--- config.mk ---
export PLATFORM = asap7
export DESIGN_NAME = ifetch_predecode_flat
export DESIGN_NICKNAME = d
export VERILOG_FILES = /design/src/rtl/ifetch_predecode_if.sv /design/src/rtl/ifetch_predecode.sv /design/src/flat_wrapper.sv
export SDC_FILE = /design/constraint.sdc
export NUM_CORES = 1
export LEC_CHECK = 0
export BUFFER_PORTS_ARGS = -buffer_cell BUFx2_ASAP7_75t_R
export CORE_AREA = 0.8 0.8 14.5 14.7
export CORNER = BC
export CTS_CLUSTER_DIAMETER = 30
export DETAILED_ROUTE_END_ITERATION = 12
export DIE_AREA = 0 0 15.3 15.5
export GPL_TIMING_DRIVEN = 0
export SKIP_LAST_GASP = 1
export SLEW_MARGIN = 20
export SYNTH_ARGS = -nofsm -noshare
export SYNTH_HDL_FRONTEND = slang
export SYNTH_SLANG_ARGS = --single-unit
--- constraint.sdc ---
# times in ps, capacitances in fF
create_clock -name clk -period 300 [get_ports clk]
set_clock_uncertainty 15 [all_clocks]
set_input_delay 30 -clock clk [delete_from_list [all_inputs] [get_ports clk]]
set_output_delay 30 -clock clk [all_outputs]
set_load 3 [all_outputs]
--- src/rtl/ifetch_predecode_if.sv ---
// Shared addressing-mode type plus the bundle of bus and handshake signals
// between the fetch/pre-decode stage and its neighbours (memory bus, execute
// sequencer and PC redirect).

package typepkg;

    typedef enum logic [3:0] {
        Imp, Imm, Zp, ZpX, ZpY, IzX, IzY, Abs, AbX, AbY, Ind, Rel
    } addressing_t;

endpackage

interface ifetch_predecode_if;
    import typepkg::*;

    logic        pc_load;
    logic [15:0] pc_in;
    logic [15:0] mem_addr;
    logic        mem_rd;
    logic        mem_rdy;
    logic [7:0]  mem_data;
    logic        ins_valid;
    logic        ins_ready;
    logic [7:0]  ins_opcode;
    addressing_t ins_mode;
    logic [15:0] ins_operand;
    logic [1:0]  ins_len;
    logic [15:0] ins_pc;
    logic [15:0] pc_next;

    // The fetch stage itself
    modport master (
        input  pc_load, pc_in, mem_rdy, mem_data, ins_ready,
        output mem_addr, mem_rd, ins_valid, ins_opcode, ins_mode,
               ins_operand, ins_len, ins_pc, pc_next
    );

    // Everything around the fetch stage (memory, sequencer)
    modport slave (
        output pc_load, pc_in, mem_rdy, mem_data, ins_ready,
        input  mem_addr, mem_rd, ins_valid, ins_opcode, ins_mode,
               ins_operand, ins_len, ins_pc, pc_next
    );

endinterface

--- src/rtl/ifetch_predecode.sv ---
// Instruction fetch and pre-decode stage. Reads an opcode byte plus up to two
// operand bytes over the 8-bit memory bus, classifies the addressing mode and
// presents one complete instruction at a time to the execute sequencer.

module ifetch_predecode
    import typepkg::*;
#(
    parameter logic [15:0] RESET_PC = 16'h0000
) (
    input  logic                  clk,
    input  logic                  reset,
    ifetch_predecode_if.master    bus
);

    typedef enum logic [1:0] {
        OP,
        LO,
        HI,
        OUT
    } state_t;

    state_t      state;
    state_t      state_next;
    logic [15:0] pc;
    logic [7:0]  opcode_q;
    addressing_t mode_q;
    logic [15:0] operand_q;
    logic [15:0] ins_pc_q;
    logic        rd_done;
    addressing_t dec_mode;
    logic [1:0]  dec_len;
    logic [1:0]  cur_len;

    // Opcode-to-addressing-mode classification from the column (c) and row (m) fields
    function automatic addressing_t decode_mode(input logic [7:0] op);
        logic [1:0] c;
        logic [2:0] m;
        addressing_t r;
        c = op[1:0];
        m = op[4:2];
        r = Imp;
        case (c)
            2'b01, 2'b11: begin
                case (m)
                    3'd0: r = IzX;
                    3'd1: r = Zp;
                    3'd2: r = Imm;
                    3'd3: r = Abs;
                    3'd4: r = IzY;
                    3'd5: r = ZpX;
                    3'd6: r = AbY;
                    default: r = AbX;
                endcase
                if (op == 8'h97 || op == 8'hB7) r = ZpY;
                if (op == 8'h9F || op == 8'hBF) r = AbY;
            end
            2'b00: begin
                case (m)
                    3'd0: r = op[7] ? Imm : ((op == 8'h20) ? Abs : Imp);
                    3'd1: r = Zp;
                    3'd2: r = Imp;
                    3'd3: r = (op == 8'h6C) ? Ind : Abs;
                    3'd4: r = Rel;
                    3'd5: r = ZpX;
                    3'd6: r = Imp;
                    default: r = AbX;
                endcase
            end
            default: begin
                case (m)
                    3'd0: r = op[7] ? Imm : Imp;
                    3'd1: r = Zp;
                    3'd2: r = Imp;
                    3'd3: r = Abs;
                    3'd4: r = Imp;
                    3'd5: r = (op == 8'h96 || op == 8'hB6) ? ZpY : ZpX;
                    3'd6: r = Imp;
                    default: r = (op == 8'h9E || op == 8'hBE) ? AbY : AbX;
                endcase
            end
        endcase
        return r;
    endfunction

    // Instruction length in bytes implied by an addressing mode
    function automatic logic [1:0] mode_len(input addressing_t md);
        logic [1:0] l;
        case (md)
            Imp:                  l = 2'd1;
            Abs, AbX, AbY, Ind:   l = 2'd3;
            default:              l = 2'd2;
        endcase
        return l;
    endfunction

    assign rd_done  = bus.mem_rd & bus.mem_rdy;
    assign dec_mode = decode_mode(bus.mem_data);
    assign dec_len  = mode_len(dec_mode);
    assign cur_len  = mode_len(mode_q);

    assign bus.mem_addr    = pc;
    assign bus.mem_rd      = !reset && (state != OUT);
    assign bus.pc_next     = pc;
    assign bus.ins_valid   = (state == OUT);
    assign bus.ins_opcode  = opcode_q;
    assign bus.ins_mode    = mode_q;
    assign bus.ins_operand = operand_q;
    assign bus.ins_len     = cur_len;
    assign bus.ins_pc      = ins_pc_q;

    // State register; redirects and reset both restart at the opcode fetch
    always_ff @(posedge clk) begin
        if (reset) begin
            state <= OP;
        end else begin
            state <= state_next;
        end
    end

    // Next-state: advance one byte per completed read, leave OUT on handshake
    always_comb begin
        state_next = state;
        if (bus.pc_load) begin
            state_next = OP;
        end else begin
            case (state)
                OP:  if (rd_done) state_next = (dec_len >= 2'd2) ? LO : OUT;
                LO:  if (rd_done) state_next = (cur_len == 2'd3) ? HI : OUT;
                HI:  if (rd_done) state_next = OUT;
                OUT: if (bus.ins_ready) state_next = OP;
                default: state_next = OP;
            endcase
        end
    end

    // Fetch PC and instruction fields; a redirect drops any read completing with it
    always_ff @(posedge clk) begin
        if (reset) begin
            pc        <= RESET_PC;
            opcode_q  <= 8'h00;
            mode_q    <= Imp;
            operand_q <= 16'h0000;
            ins_pc_q  <= 16'h0000;
        end else if (bus.pc_load) begin
            pc <= bus.pc_in;
        end else if (rd_done) begin
            pc <= pc + 16'd1;
            case (state)
                OP: begin
                    opcode_q  <= bus.mem_data;
                    mode_q    <= dec_mode;
                    operand_q <= 16'h0000;
                    ins_pc_q  <= pc;
                end
                LO:      operand_q <= {8'h00, bus.mem_data};
                HI:      operand_q[15:8] <= bus.mem_data;
                default: ;
            endcase
        end
    end

endmodule

--- src/flat_wrapper.sv ---
// flat-port wrapper written by rule: the top's interface ports become plain ports
module ifetch_predecode_flat import typepkg::*;
#(
    parameter logic [15:0] RESET_PC = 16'h0000
)
  (clk, reset, bus_pc_load, bus_pc_in, bus_mem_rdy, bus_mem_data, bus_ins_ready, bus_mem_addr, bus_mem_rd, bus_ins_valid, bus_ins_opcode, bus_ins_mode, bus_ins_operand, bus_ins_len, bus_ins_pc, bus_pc_next);
  ifetch_predecode_if bus_i ();
  input  logic clk;
  input  logic reset;
  input wire logic [$bits(bus_i.pc_load)-1:0] bus_pc_load;
  input wire logic [$bits(bus_i.pc_in)-1:0] bus_pc_in;
  input wire logic [$bits(bus_i.mem_rdy)-1:0] bus_mem_rdy;
  input wire logic [$bits(bus_i.mem_data)-1:0] bus_mem_data;
  input wire logic [$bits(bus_i.ins_ready)-1:0] bus_ins_ready;
  output wire logic [$bits(bus_i.mem_addr)-1:0] bus_mem_addr;
  output wire logic [$bits(bus_i.mem_rd)-1:0] bus_mem_rd;
  output wire logic [$bits(bus_i.ins_valid)-1:0] bus_ins_valid;
  output wire logic [$bits(bus_i.ins_opcode)-1:0] bus_ins_opcode;
  output wire logic [$bits(bus_i.ins_mode)-1:0] bus_ins_mode;
  output wire logic [$bits(bus_i.ins_operand)-1:0] bus_ins_operand;
  output wire logic [$bits(bus_i.ins_len)-1:0] bus_ins_len;
  output wire logic [$bits(bus_i.ins_pc)-1:0] bus_ins_pc;
  output wire logic [$bits(bus_i.pc_next)-1:0] bus_pc_next;
  assign bus_i.pc_load = bus_pc_load;
  assign bus_i.pc_in = bus_pc_in;
  assign bus_i.mem_rdy = bus_mem_rdy;
  assign bus_i.mem_data = bus_mem_data;
  assign bus_i.ins_ready = bus_ins_ready;
  assign bus_mem_addr = bus_i.mem_addr;
  assign bus_mem_rd = bus_i.mem_rd;
  assign bus_ins_valid = bus_i.ins_valid;
  assign bus_ins_opcode = bus_i.ins_opcode;
  assign bus_ins_mode = bus_i.ins_mode;
  assign bus_ins_operand = bus_i.ins_operand;
  assign bus_ins_len = bus_i.ins_len;
  assign bus_ins_pc = bus_i.ins_pc;
  assign bus_pc_next = bus_i.pc_next;
  ifetch_predecode #(.RESET_PC(RESET_PC)) u_core (.clk(clk), .reset(reset), .bus(bus_i));
endmodule
Yosys cells after proc, flatten, opt, wreduce, memory -nomap -nowiden
Cells that the tools add are included.

Add/subtract/negate cells: 1. $mul: 0. Divide/modulo/power cells: 0. $lt $le $gt $ge: 1. Equal/unequal tests: 35. Shift operators: 0. Multiplexer cells: 25. Bitwise gates (word level): 2. Reductions and logical operators: 25.

Operator list (number): $eq 8x8->1 const B (8); $mux 16 (2); $pmux 8 s2 (2); $pmux 4 s7 (1); $eq 4x4->1 const B (6); $pmux 4 s6 (1); $pmux 4 s5 (1); $add 16x1->16 const B (1); $mux 4 (4); $mux 2 (5); $eq 3x3->1 const B (3); $reduce_and 3->1 (3); $eq 2x2->1 const B (4); $eq 4x3->1 const B (2); $eq 8x6->1 const B (1); $eq 8x7->1 const B (1); $logic_not 4->1 (2); $pmux 2 s2 (2); $pmux 2 s4 (1); $pmux 4 s2 (1); $reduce_or 2->1 (4); $reduce_or 4->1 (2); $eq 3x2->1 const B (2); $mux 3 (2); other kinds (16) (28).

Flip-flop bits (word level): 62. Latch bits: 0. Memory bits (writable): 0. Memory bits (read-only): 0. Output and inout bits: 80. Word-level logic and storage cells: 96. Memories kept: 0.

Depth between registers and ports, before layout
Gate-level depths: netlist of the first run.

Word-level depth: 12. Gate-level depth with buffers: 8. Depth with buffers taken out: 7.

Least setup slack after synthesis of the first run
No wires, ideal clock.

Kind: register to register. From: register u_core.pc[1], in the netlist u_core.bus.mem_addr[1]. To: register u_core.pc[14], in the netlist u_core.bus.mem_addr[14]. Setup time: 15.4 ps. Arrival: 214.4 ps. Data required time: 269.6 ps. Path slack: 55.3 ps. Cell stages (with the launch flop): 8. Path buffers: 0. Clock period less this slack: 244.7 ps. Path through: DFFHQNx1 > OR4x1 > OR5x1 > OR4x1 > NOR2x1 > XNOR2x2 > OA21x2 > NOR2x2.

Longest elaborated chain between the ends: 3.

Ends and longest elaborated chain: from (decl) (RTL line ifetch_predecode.sv:24) `logic [15:0] pc;`; from (signal assigned) (RTL line ifetch_predecode.sv:145) `pc <= bus.pc_in;`; from (signal assigned) (RTL line ifetch_predecode.sv:147) `pc <= pc + 16'd1;`; $add 16x1->16 (RTL line ifetch_predecode.sv:147); $mux 16 (RTL line ifetch_predecode.sv:146) `end else if (rd_done) begin`; $mux 16 (RTL line ifetch_predecode.sv:144) `end else if (bus.pc_load) begin`.

Every way passes these cells. The select of a mux whose other input is x is not followed. A chain may end at the register's enable or synchronous reset.

Worst setup path after layout of the first run
Ends and elaborated chain as after synthesis.

==> impl_metrics.py, run 1 <==
metrics = {
    "floorplanning": {
        "core_area_um2": 188,
        "io_pins": 109,
        "fp.dieH_um": 15.5,
        "chipWidth_um": 15.3,
        "die_area_um2": 237,
        "rows": 51,
        "initial_utilization_pct": 26.4,
    },
    "logic_synthesis": {
        "synth_fa_ha_area_share_pct": 0,
        "synthArstFlopShare_pct": 0,
        "syn_inst": 432,
        "synth-warning-count": 1,
        "synth_xor_xnor_area_share_pct": 3.94,
        "synth_nets": 461,
        "synthesis.area_um2": 49.6,
        "ys_seq_elements": 62,
        "synth_top_area_share_pct": 36.5,
        "avgSynthCellArea_um2": 0.115,
        "synth-main-ff-cell": "DFFHQNx1",
        "synth.most_common_cell": "INVx1",
        "yosys.area.top_type": "DFFHQNx1",
        "synth_commonest_cells": "INVx1 (75), DFFHQNx1 (62), AO21x1 (43), BUFx2 (43), OA211x2 (32)",
        "synth_comb_area_leader": "compound AO/OA/AOI/OAI gates",
        "synthTopCellsByArea": "DFFHQNx1 (36%), AO21x1 (7.6%), OA211x2 (7.5%)",
        "yosys.area_share.simple_pct": 23.0,
        "ys_seq_area_share_pct": 36.5,
        "synth_compound_area_share_pct": 23.5,
        "synth_cell_types": 26,
    },
    "layout": {
        "nNetsFinal": 596,
        "fill_cells": 942,
        "antenna_cells": 0,
        "syn_to_final_growth_pct": 28.8,
        "drive_gt1_share_pct": 50.3,
        "final_util_pct": 33.9,
    },
    "clocking": {
        "cts_tree": "done",
        "cts_resized": 0,
        "cts_setup_buffers": 0,
        "clk_latency_ps": 46,
        "clk_path_buf_depth": 2,
        "clock-sinks": 62,
        "path_clk_slew_ps": 17,
        "h-tree-depth": 3,
        "cts_root_buf": "BUFx4",
        "cts_buffers": 9,
    },
    "place": {
        "port_buffers": 104,
        "gp_congestion": 0.533,
        "post-dp-hpwl_um": 982,
    },
    "worst_setup_path": {
        "worstSetupPathType": "register to register",
        "rrSetupSlack_ps": 45,
        "crit_fanout": 5,
        "r2r_cells": 7,
        "cp-end-kind": "register",
        "r2r_start": "u_core.bus.mem_addr[1]$_SDFFE_PP0P_",
        "arrival_ps": 279,
        "critical_path.startpoint_type": "register",
        "r2r_end": "u_core.bus.mem_addr[14]$_SDFFE_PP0P_",
        "crit_required_ps": 324,
    },
    "routing": {
        "route.detailed.drc": 0,
        "drtIter0Drc": 58,
        "wl_per_cell_um": 1.84,
        "routed_wl_um": 1240,
        "ant_nets": 0,
        "first_pass_iters": 4,
        "vias_per_cell": 6.13,
        "vias": 4133,
    },
    "sta": {
        "rsz0062_at_grt": "false",
        "period_minus_slack_ps": 255,
        "setup_tns_ps": 0,
        "finalCritPeriodShare_pct": 84.8,
        "max_clock_freq_mhz": 3930,
        "setup_viol": 0,
        "tightest_slew_ps": 68.3,
        "maxSlewHeadroom_pct": 78.6,
        "slew_viol_final": 0,
        "final_hold_viol_count": 0,
    },
    "power": {
        "p_leak_nw": 41.4,
        "power_density_nw_per_um2": 12600,
        "ir_worst_vdd_mv": 2.66,
    },
    "flow_run": {
        "maxCapViolCount": 0,
    },
    "global_route": {
        "grt_max_degree": 11,
        "grt_pass1_wl_um": 1930,
        "grt-ovfl-total": 0,
        "track_usage_pct": 6.44,
        "grt_pass1_vias": 3905,
    },
    "min_path": {
        "hold_end": "u_core.bus.mem_addr[12]$_SDFFE_PP0P_",
        "worstHoldStart": "bus_pc_in[12]",
        "hold_depth": 4,
        "hold_class": "input port to register",
    },
    "outcome": {
        "status": "finished, final reports clean",
    },
}
[worst max-delay path by stage]
stage	slack [ps]	startpoint	endpoint	depth (start not counted)
floorplan	55	u_core.bus.mem_addr[1]$_SDFFE_PP0P_	u_core.bus.mem_addr[14]$_SDFFE_PP0P_	7
global placement	47	u_core.bus.mem_addr[1]$_SDFFE_PP0P_	u_core.bus.mem_addr[14]$_SDFFE_PP0P_	7
detailed placement	45	u_core.bus.mem_addr[1]$_SDFFE_PP0P_	u_core.bus.mem_addr[14]$_SDFFE_PP0P_	7
CTS	48	u_core.bus.mem_addr[1]$_SDFFE_PP0P_	u_core.bus.mem_addr[14]$_SDFFE_PP0P_	7
global route	42	u_core.bus.mem_addr[1]$_SDFFE_PP0P_	u_core.bus.mem_addr[14]$_SDFFE_PP0P_	7
finish	45	u_core.bus.mem_addr[1]$_SDFFE_PP0P_	u_core.bus.mem_addr[14]$_SDFFE_PP0P_	7
[metrics by stage]
step | hold WS [ps] | setup slack [ps] | power [mW] | instances | instance area, µm²
4_1_cts | 0.219 | 48.4 | 0.810 | 673 | 63.8
6_report | 2.31 | 45.5 | 0.807 | 674 | 63.8
5_1_grt | 0.434 | 42.1 | 0.826 | 674 | 63.8
3_5_place_dp | 32.6 | 44.5 | 0.506 | 638 | 60.1
2_1_floorplan | 25.7 | 55.3 | 0.462 | 432 | 49.6
3_3_place_gp | 31.7 | 46.7 | 0.505 | 638 | 60.1
[sequential cells by signal, indices dropped and copies added (netlist names)]
register,cells
u_core.bus.ins_mode,4
u_core.bus.ins_opcode,8
u_core.bus.ins_operand,16
u_core.bus.ins_pc,16
u_core.bus.mem_addr,16
u_core.state,2
[worst max-delay path, stage by stage, from the launching register on]
cell      delay, ps
DFFHQNx1         50
OR4x1            36
OR5x1            45
OR4x1            37
NOR2x1           12
XNOR2x2          26
OA21x2           19
NOR2x2            6
[where the power goes]
group	switching, mW	total, mW	internal (mW)
Sequential	0.00933	0.336	0.327
Combinational	0.0835	0.164	0.0801
Clock	0.118	0.306	0.188
[cells by family (layout without fill, tap and decap cells)]
family                    after synthesis  count (layout)
and+or+nand+nor                       127             127
xor gates and xnor gates               12              12
DFF                                    62              62
buffers and inverters                 119             259
AOI/OAI and AO/OA                     112             112
[layout make-up]
type	instances	area, µm²	area share [%]
Sequential cell	62	18.1	28.3
Multi-Input combinational cell	251	25.0	39.2
Timing Repair Buffer	124	9.04	14.2
Inverter	75	3.28	5.14
Tap cell	102	2.97	4.66
Clock buffer	16	2.25	3.52
Buffer	44	3.22	5.05
[metal layers]
metal	vias up	routed length (µm)	global-route usage, %	share of wire (%)
M1	1661	-	-	-
M2	2138	520	14.8	42
M3	248	565	12.0	45
M6	0	0	0	0
M7	-	0	0	0
M4	86	94	2.19	7.6
M5	0	61	2.69	4.9
[cell usage in the layout (no fill, tap or decap), drive strengths merged, types with 15 or more instances in the layout]
master,netlist,layout
AND2,28,28
AO21,43,43
BUF,44,184
DFFHQN,62,62
INV,75,75
NAND2,15,15
NOR2,31,31
OA21,24,24
OA211,32,32
OR3,20,20
[timing repair]
item	CTS	global route
hold buffers	19	1
setup endpoints to repair	0	0
hold endpoints to repair	19	1
No activity file was read; power rests on OpenSTA's default activity.
==> run 2, diff against run 1 <==
Clock period 300 ps to 200 ps, I/O delays scaled along.
==> impl_metrics.py, run 2 (synthesis results as in run 1) <==
metrics = {
    "power": {
        "p_switching_uw": 332,
        "ir_worst_vdd_mv": 5.16,
        "power_mw": 1.20,
        "pwr-share-clk_pct": 35.6,
        "power_density_nw_per_um2": 17800,
        "power_frac_comb_pct": 22.3,
        "p_int_uw": 865,
        "p_leak_nw": 45.1,
        "seqPwrFrac_pct": 42.0,
        "sw_frac_of_total_pct": 27.7,
    },
    "place": {
        "port_buffers": 104,
        "post-dp-hpwl_um": 1000,
        "gp_congestion": 0.542,
        "placed_area_um2": 60.5,
    },
    "sta": {
        "period_minus_slack_ps": 239,
        "tightest_slew_ps": 46.0,
        "final_hold_viol_count": 0,
        "max_clock_freq_mhz": 4180,
        "setup_viol": 12,
        "rsz0062_at_grt": "true",
        "finalCritPeriodShare_pct": 120,
        "maxSlewHeadroom_pct": 85.6,
        "slew_viol_final": 0,
        "fin_ws_ps": -39.1,
    },
    "worst_setup_path": {
        "crit_family": "simple AND/OR/NAND/NOR gates",
        "cp-end-kind": "register",
        "cp_num_buf_inv": 0,
        "critical_path.startpoint_type": "register",
        "r2r_end": "u_core.bus.mem_addr[14]$_SDFFE_PP0P_",
        "r2r_start": "u_core.bus.mem_addr[3]$_SDFFE_PP0P_",
        "r2r_cells": 7,
        "worstPathCellList": "OR4x1, OR5x1, OR4x1, NOR2x1, XNOR2x2, OA21x2, NOR2x2",
        "critPathSlowestCell": "DFFHQNx2",
        "cpPeakStageDelay_ps": 44,
        "worstSetupPathType": "register to register",
        "arrival_ps": 263,
        "crit_fanout": 4,
        "path_common_cell": "OR4x1",
        "crit_required_ps": 224,
        "rrSetupSlack_ps": -39,
    },
    "flow_run": {
        "maxCapViolCount": 0,
    },
    "min_path": {
        "worstHoldStart": "bus_mem_data[6]",
        "hold_class": "input port to register",
        "hold_end": "u_core.bus.ins_operand[6]$_SDFFE_PP0P_",
        "hold_depth": 4,
    },
    "routing": {
        "ant_nets": 0,
        "vias": 4307,
        "route.detailed.drc": 0,
        "first_pass_iters": 3,
        "drtIter0Drc": 75,
        "vias_per_cell": 6.06,
        "wl_per_cell_um": 1.85,
        "routed_wl_um": 1310,
    },
    "global_route": {
        "track_usage_pct": 6.79,
        "grt_max_degree": 12,
        "grt-ovfl-total": 0,
        "grt_pass1_wl_um": 2040,
        "grt_pass1_vias": 4128,
    },
    "floorplanning": {
        "rows": 51,
        "initial_utilization_pct": 26.4,
        "fp.dieH_um": 15.5,
        "io_pins": 109,
        "die_area_um2": 237,
        "core_area_um2": 188,
        "chipWidth_um": 15.3,
    },
    "clocking": {
        "clk_path_buf_depth": 2,
        "clk_latency_ps": 46,
        "clock-sinks": 62,
        "cts_tree": "done",
        "path_clk_slew_ps": 17,
        "h-tree-depth": 3,
        "cts_buffers": 9,
        "cts_root_buf": "BUFx4",
    },
    "layout": {
        "final_common_cell": "BUFx2",
        "final_cell_mix": "BUFx2 (181), INVx1 (75), DFFHQNx1 (58)",
        "stdcell_area_um2": 67.2,
        "syn_to_final_growth_pct": 35.5,
        "drive_gt1_share_pct": 54.4,
        "nNetsFinal": 633,
        "antenna_cells": 0,
    },
    "outcome": {
        "status": "finished, violations left",
        "violations": "negative setup slack",
    },
}
## run 2: cell count changes in the layout (fill, tap and decap cells not counted)
| cell | change |
|---|---|
| INVx3 | +2 |
| BUFx12 | -1 |
| INVx5 | +1 |
| BUFx3 | +18 |
| NOR2x2 | +2 |
| DFFHQNx1 | -4 |
| AND2x4 | +1 |
| DFFHQNx2 | +4 |
| BUFx6f | +4 |
| BUFx2 | +13 |
| AND2x2 | -1 |
| NOR2x1 | -2 |
## run 2: per-stage QoR
step,setup TNS (ps),std cells,setup WS (ps),hold slack [ps],utilization (%)
after CTS,-210,708,-42.0,0.472,35.6
final,-226,711,-39.1,1.66,35.7
after global routing,-279,711,-43.7,0.733,35.7
after global placement,-426,638,-52.1,26.6,32.2
after floorplan,-198,432,-41.8,15.7,-
after detailed placement,-476,638,-55.3,27.2,32.2
## run 2: tightest hold or removal path, stage by stage
cell	delay, ps
BUFx2	11
BUFx2	16
AND3x1	12
OA21x2	15
## run 2: worst max-delay path by stage
stage | slack [ps] | from | depth (start not counted) | endpoint
2_1_floorplan | -42 | u_core.bus.mem_addr[0]$_SDFFE_PP0P_ | 7 | u_core.bus.mem_addr[14]$_SDFFE_PP0P_
3_3_place_gp | -52 | u_core.bus.mem_addr[3]$_SDFFE_PP0P_ | 7 | u_core.bus.mem_addr[14]$_SDFFE_PP0P_
3_5_place_dp | -55 | u_core.bus.mem_addr[1]$_SDFFE_PP0P_ | 7 | u_core.bus.mem_addr[14]$_SDFFE_PP0P_
4_1_cts | -42 | u_core.bus.mem_addr[1]$_SDFFE_PP0P_ | 7 | u_core.bus.mem_addr[14]$_SDFFE_PP0P_
5_1_grt | -44 | u_core.bus.mem_addr[3]$_SDFFE_PP0P_ | 7 | u_core.bus.mem_addr[14]$_SDFFE_PP0P_
6_report | -39 | u_core.bus.mem_addr[3]$_SDFFE_PP0P_ | 7 | u_core.bus.mem_addr[14]$_SDFFE_PP0P_
## run 2: area by class of cell
| type | count | area [µm²] |
|---|---|---|
| fillers | 949 | 121 |
| multi-input cells | 251 | 25.2 |
| flip-flops and latches | 62 | 18.1 |
| repair buffers | 162 | 12.1 |
| plain buffers | 43 | 3.50 |
| inverters | 75 | 3.28 |
| well taps | 102 | 2.97 |
| clock buffers | 13 | 1.82 |
| clock inverters | 3 | 0.248 |
## run 2: metal layers
| layer | track usage (%) | vias up | part of all wire (%) | wire length, µm |
|---|---|---|---|---|
| M1 | - | 1736 | - | - |
| M2 | 15.4 | 2224 | 39 | 513 |
| M3 | 13.0 | 263 | 47 | 621 |
| M4 | 2.05 | 84 | 8.1 | 107 |
| M5 | 2.72 | 0 | 5.4 | 71 |
| M6 | 0 | 0 | 0 | 0 |
| M7 | 0 | - | 0 | 0 |
## run 2: repair_timing
item	CTS	global route
endpoints found under the hold margin	35	1
resized for setup	9	4
pin swaps	9	12
hold buffers	43	1
gates cloned	0	0
endpoints found under the setup margin	15	16
setup buffers	11	5
## run 2: power by group through the flow
| stage | clock, mW | sequential, mW | combinational, mW |
|---|---|---|---|
| floorplan | 0 | 0.519 | 0.177 |
| global placement | 0 | 0.520 | 0.240 |
| detailed placement | 0 | 0.521 | 0.242 |
| CTS | 0.431 | 0.503 | 0.268 |
| global route | 0.446 | 0.504 | 0.279 |
| finish | 0.427 | 0.503 | 0.267 |
==> run 3, diff against run 2 <==
Settings changed: CTS_BUF_LIST set to BUFx8_ASAP7_75t_R.
==> impl_metrics.py, run 3 (synthesis results as in run 1) <==
metrics = {
    "outcome": {
        "status": "finished, violations left",
        "violations": "negative setup slack",
    },
    "floorplanning": {
        "fp.dieH_um": 15.5,
        "initial_utilization_pct": 26.4,
        "core_area_um2": 188,
        "io_pins": 109,
        "die_area_um2": 237,
        "chipWidth_um": 15.3,
        "rows": 51,
    },
    "layout": {
        "final_common_cell": "BUFx2",
        "antenna_cells": 0,
        "syn_to_final_growth_pct": 32.9,
        "nNetsFinal": 612,
        "drive_gt1_share_pct": 52.6,
        "stdcell_count": 690,
        "final_cell_mix": "BUFx2 (160), INVx1 (75), DFFHQNx1 (59)",
        "fill_cells": 960,
    },
    "clocking": {
        "cts_tree": "done",
        "clk_path_buf_depth": 2,
        "h-tree-depth": 3,
        "cts_buffers": 9,
        "path_clk_slew_ps": 12,
        "clock-sinks": 62,
        "clk_latency_ps": 40,
        "cts_root_buf": "BUFx8",
    },
    "place": {
        "post-dp-hpwl_um": 1000,
        "place_ws_ps": -55.3,
        "port_buffers": 104,
        "gp_congestion": 0.542,
        "dp.cells": 638,
    },
    "global_route": {
        "grt_pass1_wl_um": 2010,
        "grt_util_m2_pct": 15.1,
        "grt-ovfl-total": 0,
        "track_usage_pct": 6.76,
        "grt-busiest-layer": "M2",
        "use_m3_pct": 12.9,
        "use_m4_pct": 1.90,
        "grt_pass1_vias": 4057,
        "grt_max_degree": 12,
    },
    "sta": {
        "slew_viol_final": 0,
        "fin_ws_ps": -38.1,
        "final_hold_viol_count": 0,
        "maxSlewHeadroom_pct": 85.7,
        "tightest_slew_ps": 45.9,
        "max_clock_freq_mhz": 4200,
        "finalCritPeriodShare_pct": 119,
        "setup_viol": 12,
        "rsz0062_at_grt": "true",
        "period_minus_slack_ps": 238,
    },
    "power": {
        "ir_worst_vdd_mv": 4.00,
        "p_leak_nw": 44.4,
        "power_density_nw_per_um2": 18500,
    },
    "worst_setup_path": {
        "r2r_cells": 7,
        "r2r_end": "u_core.bus.mem_addr[14]$_SDFFE_PP0P_",
        "cp-end-kind": "register",
        "crit_required_ps": 217,
        "r2r_start": "u_core.bus.mem_addr[3]$_SDFFE_PP0P_",
        "rrSetupSlack_ps": -38,
        "crit_fanout": 4,
        "arrival_ps": 255,
        "worstSetupPathType": "register to register",
        "critical_path.startpoint_type": "register",
    },
    "routing": {
        "drtIter0Drc": 82,
        "first_pass_iters": 4,
        "ant_nets": 0,
        "vias_per_cell": 6.15,
        "route.detailed.drc": 0,
        "vias": 4242,
        "routed_wl_um": 1300,
        "wl_per_cell_um": 1.88,
    },
    "flow_run": {
        "maxCapViolCount": 0,
    },
    "min_path": {
        "hold_depth": 4,
        "hold_class": "input port to register",
        "worstHoldStart": "bus_pc_in[9]",
        "hold_end": "u_core.bus.mem_addr[9]$_SDFFE_PP0P_",
    },
}
-- run 3: cell count changes in the layout (fill, tap and decap cells not counted), moves of 2 or more --
cell,previous run,this run
BUFx4f,3,1
BUFx2,181,160
BUFx8,0,11
BUFx4,9,0
-- run 3: layer usage --
| layer | vias to the layer above | wire length (µm) |
|---|---|---|
| M7 | - | 0 |
| M6 | 0 | 0 |
| M5 | 0 | 78 |
| M4 | 88 | 111 |
| M3 | 273 | 602 |
| M2 | 2188 | 507 |
| M1 | 1693 | - |
-- run 3: layout make-up --
cell class                 count  area [µm²]  area share, %
clock inverter                 5       0.394          0.597
clock buffer                  11        1.92           2.92
inverter                      75        3.28           4.98
timing repair buffer         140        10.5           15.9
tap                          102        2.97           4.51
buffer                        44        3.56           5.40
sequential                    62        18.1           27.5
multi-input combinational    251        25.2           38.2
-- run 3: worst max path at each step --
stage / from / to / slack, ps / cells after the start
after floorplan: u_core.bus.mem_addr[0]$_SDFFE_PP0P_ / u_core.bus.mem_addr[14]$_SDFFE_PP0P_ / -42 / 7
after global placement: u_core.bus.mem_addr[3]$_SDFFE_PP0P_ / u_core.bus.mem_addr[14]$_SDFFE_PP0P_ / -52 / 7
after detailed placement: u_core.bus.mem_addr[1]$_SDFFE_PP0P_ / u_core.bus.mem_addr[14]$_SDFFE_PP0P_ / -55 / 7
after CTS: u_core.bus.mem_addr[1]$_SDFFE_PP0P_ / u_core.bus.mem_addr[14]$_SDFFE_PP0P_ / -41 / 7
after global routing: u_core.bus.mem_addr[3]$_SDFFE_PP0P_ / u_core.bus.mem_addr[14]$_SDFFE_PP0P_ / -42 / 7
final: u_core.bus.mem_addr[3]$_SDFFE_PP0P_ / u_core.bus.mem_addr[14]$_SDFFE_PP0P_ / -38 / 7
-- run 3: critical path, stage by stage (launching register included) --
cell	delay, ps
DFFHQNx2	43
OR4x1	31
OR5x1	42
OR4x1	35
NOR2x1	12
XNOR2x2	25
OA21x2	19
NOR2x2	7
-- run 3: timing repair --
action / CTS / global route
hold buffers: 22 / 0
resized for setup: 7 / 3
endpoints found under the setup margin: 15 / 16
endpoints found under the hold margin: 24 / 0
setup buffers: 11 / 5
pin swaps: 8 / 12
-- run 3: per-stage QoR --
stage,TNS (ps),util [%],area [µm²],hold slack (ps),power [mW]
after floorplan,-198,-,49.9,15.7,0.696
after global placement,-426,32.2,60.5,26.6,0.760
after detailed placement,-476,32.2,60.5,27.2,0.762
after CTS,-191,34.8,65.5,0.0948,1.23
after global routing,-262,35.0,65.9,0.425,1.25
final,-217,35.0,65.9,1.21,1.22
-- run 3: power breakdown --
group	switching [mW]	total [mW]	leakage [nW]	internal, mW
clock network	0.196	0.457	1.95	0.261
logic	0.131	0.258	32.2	0.128
registers	0.0123	0.506	10.3	0.494
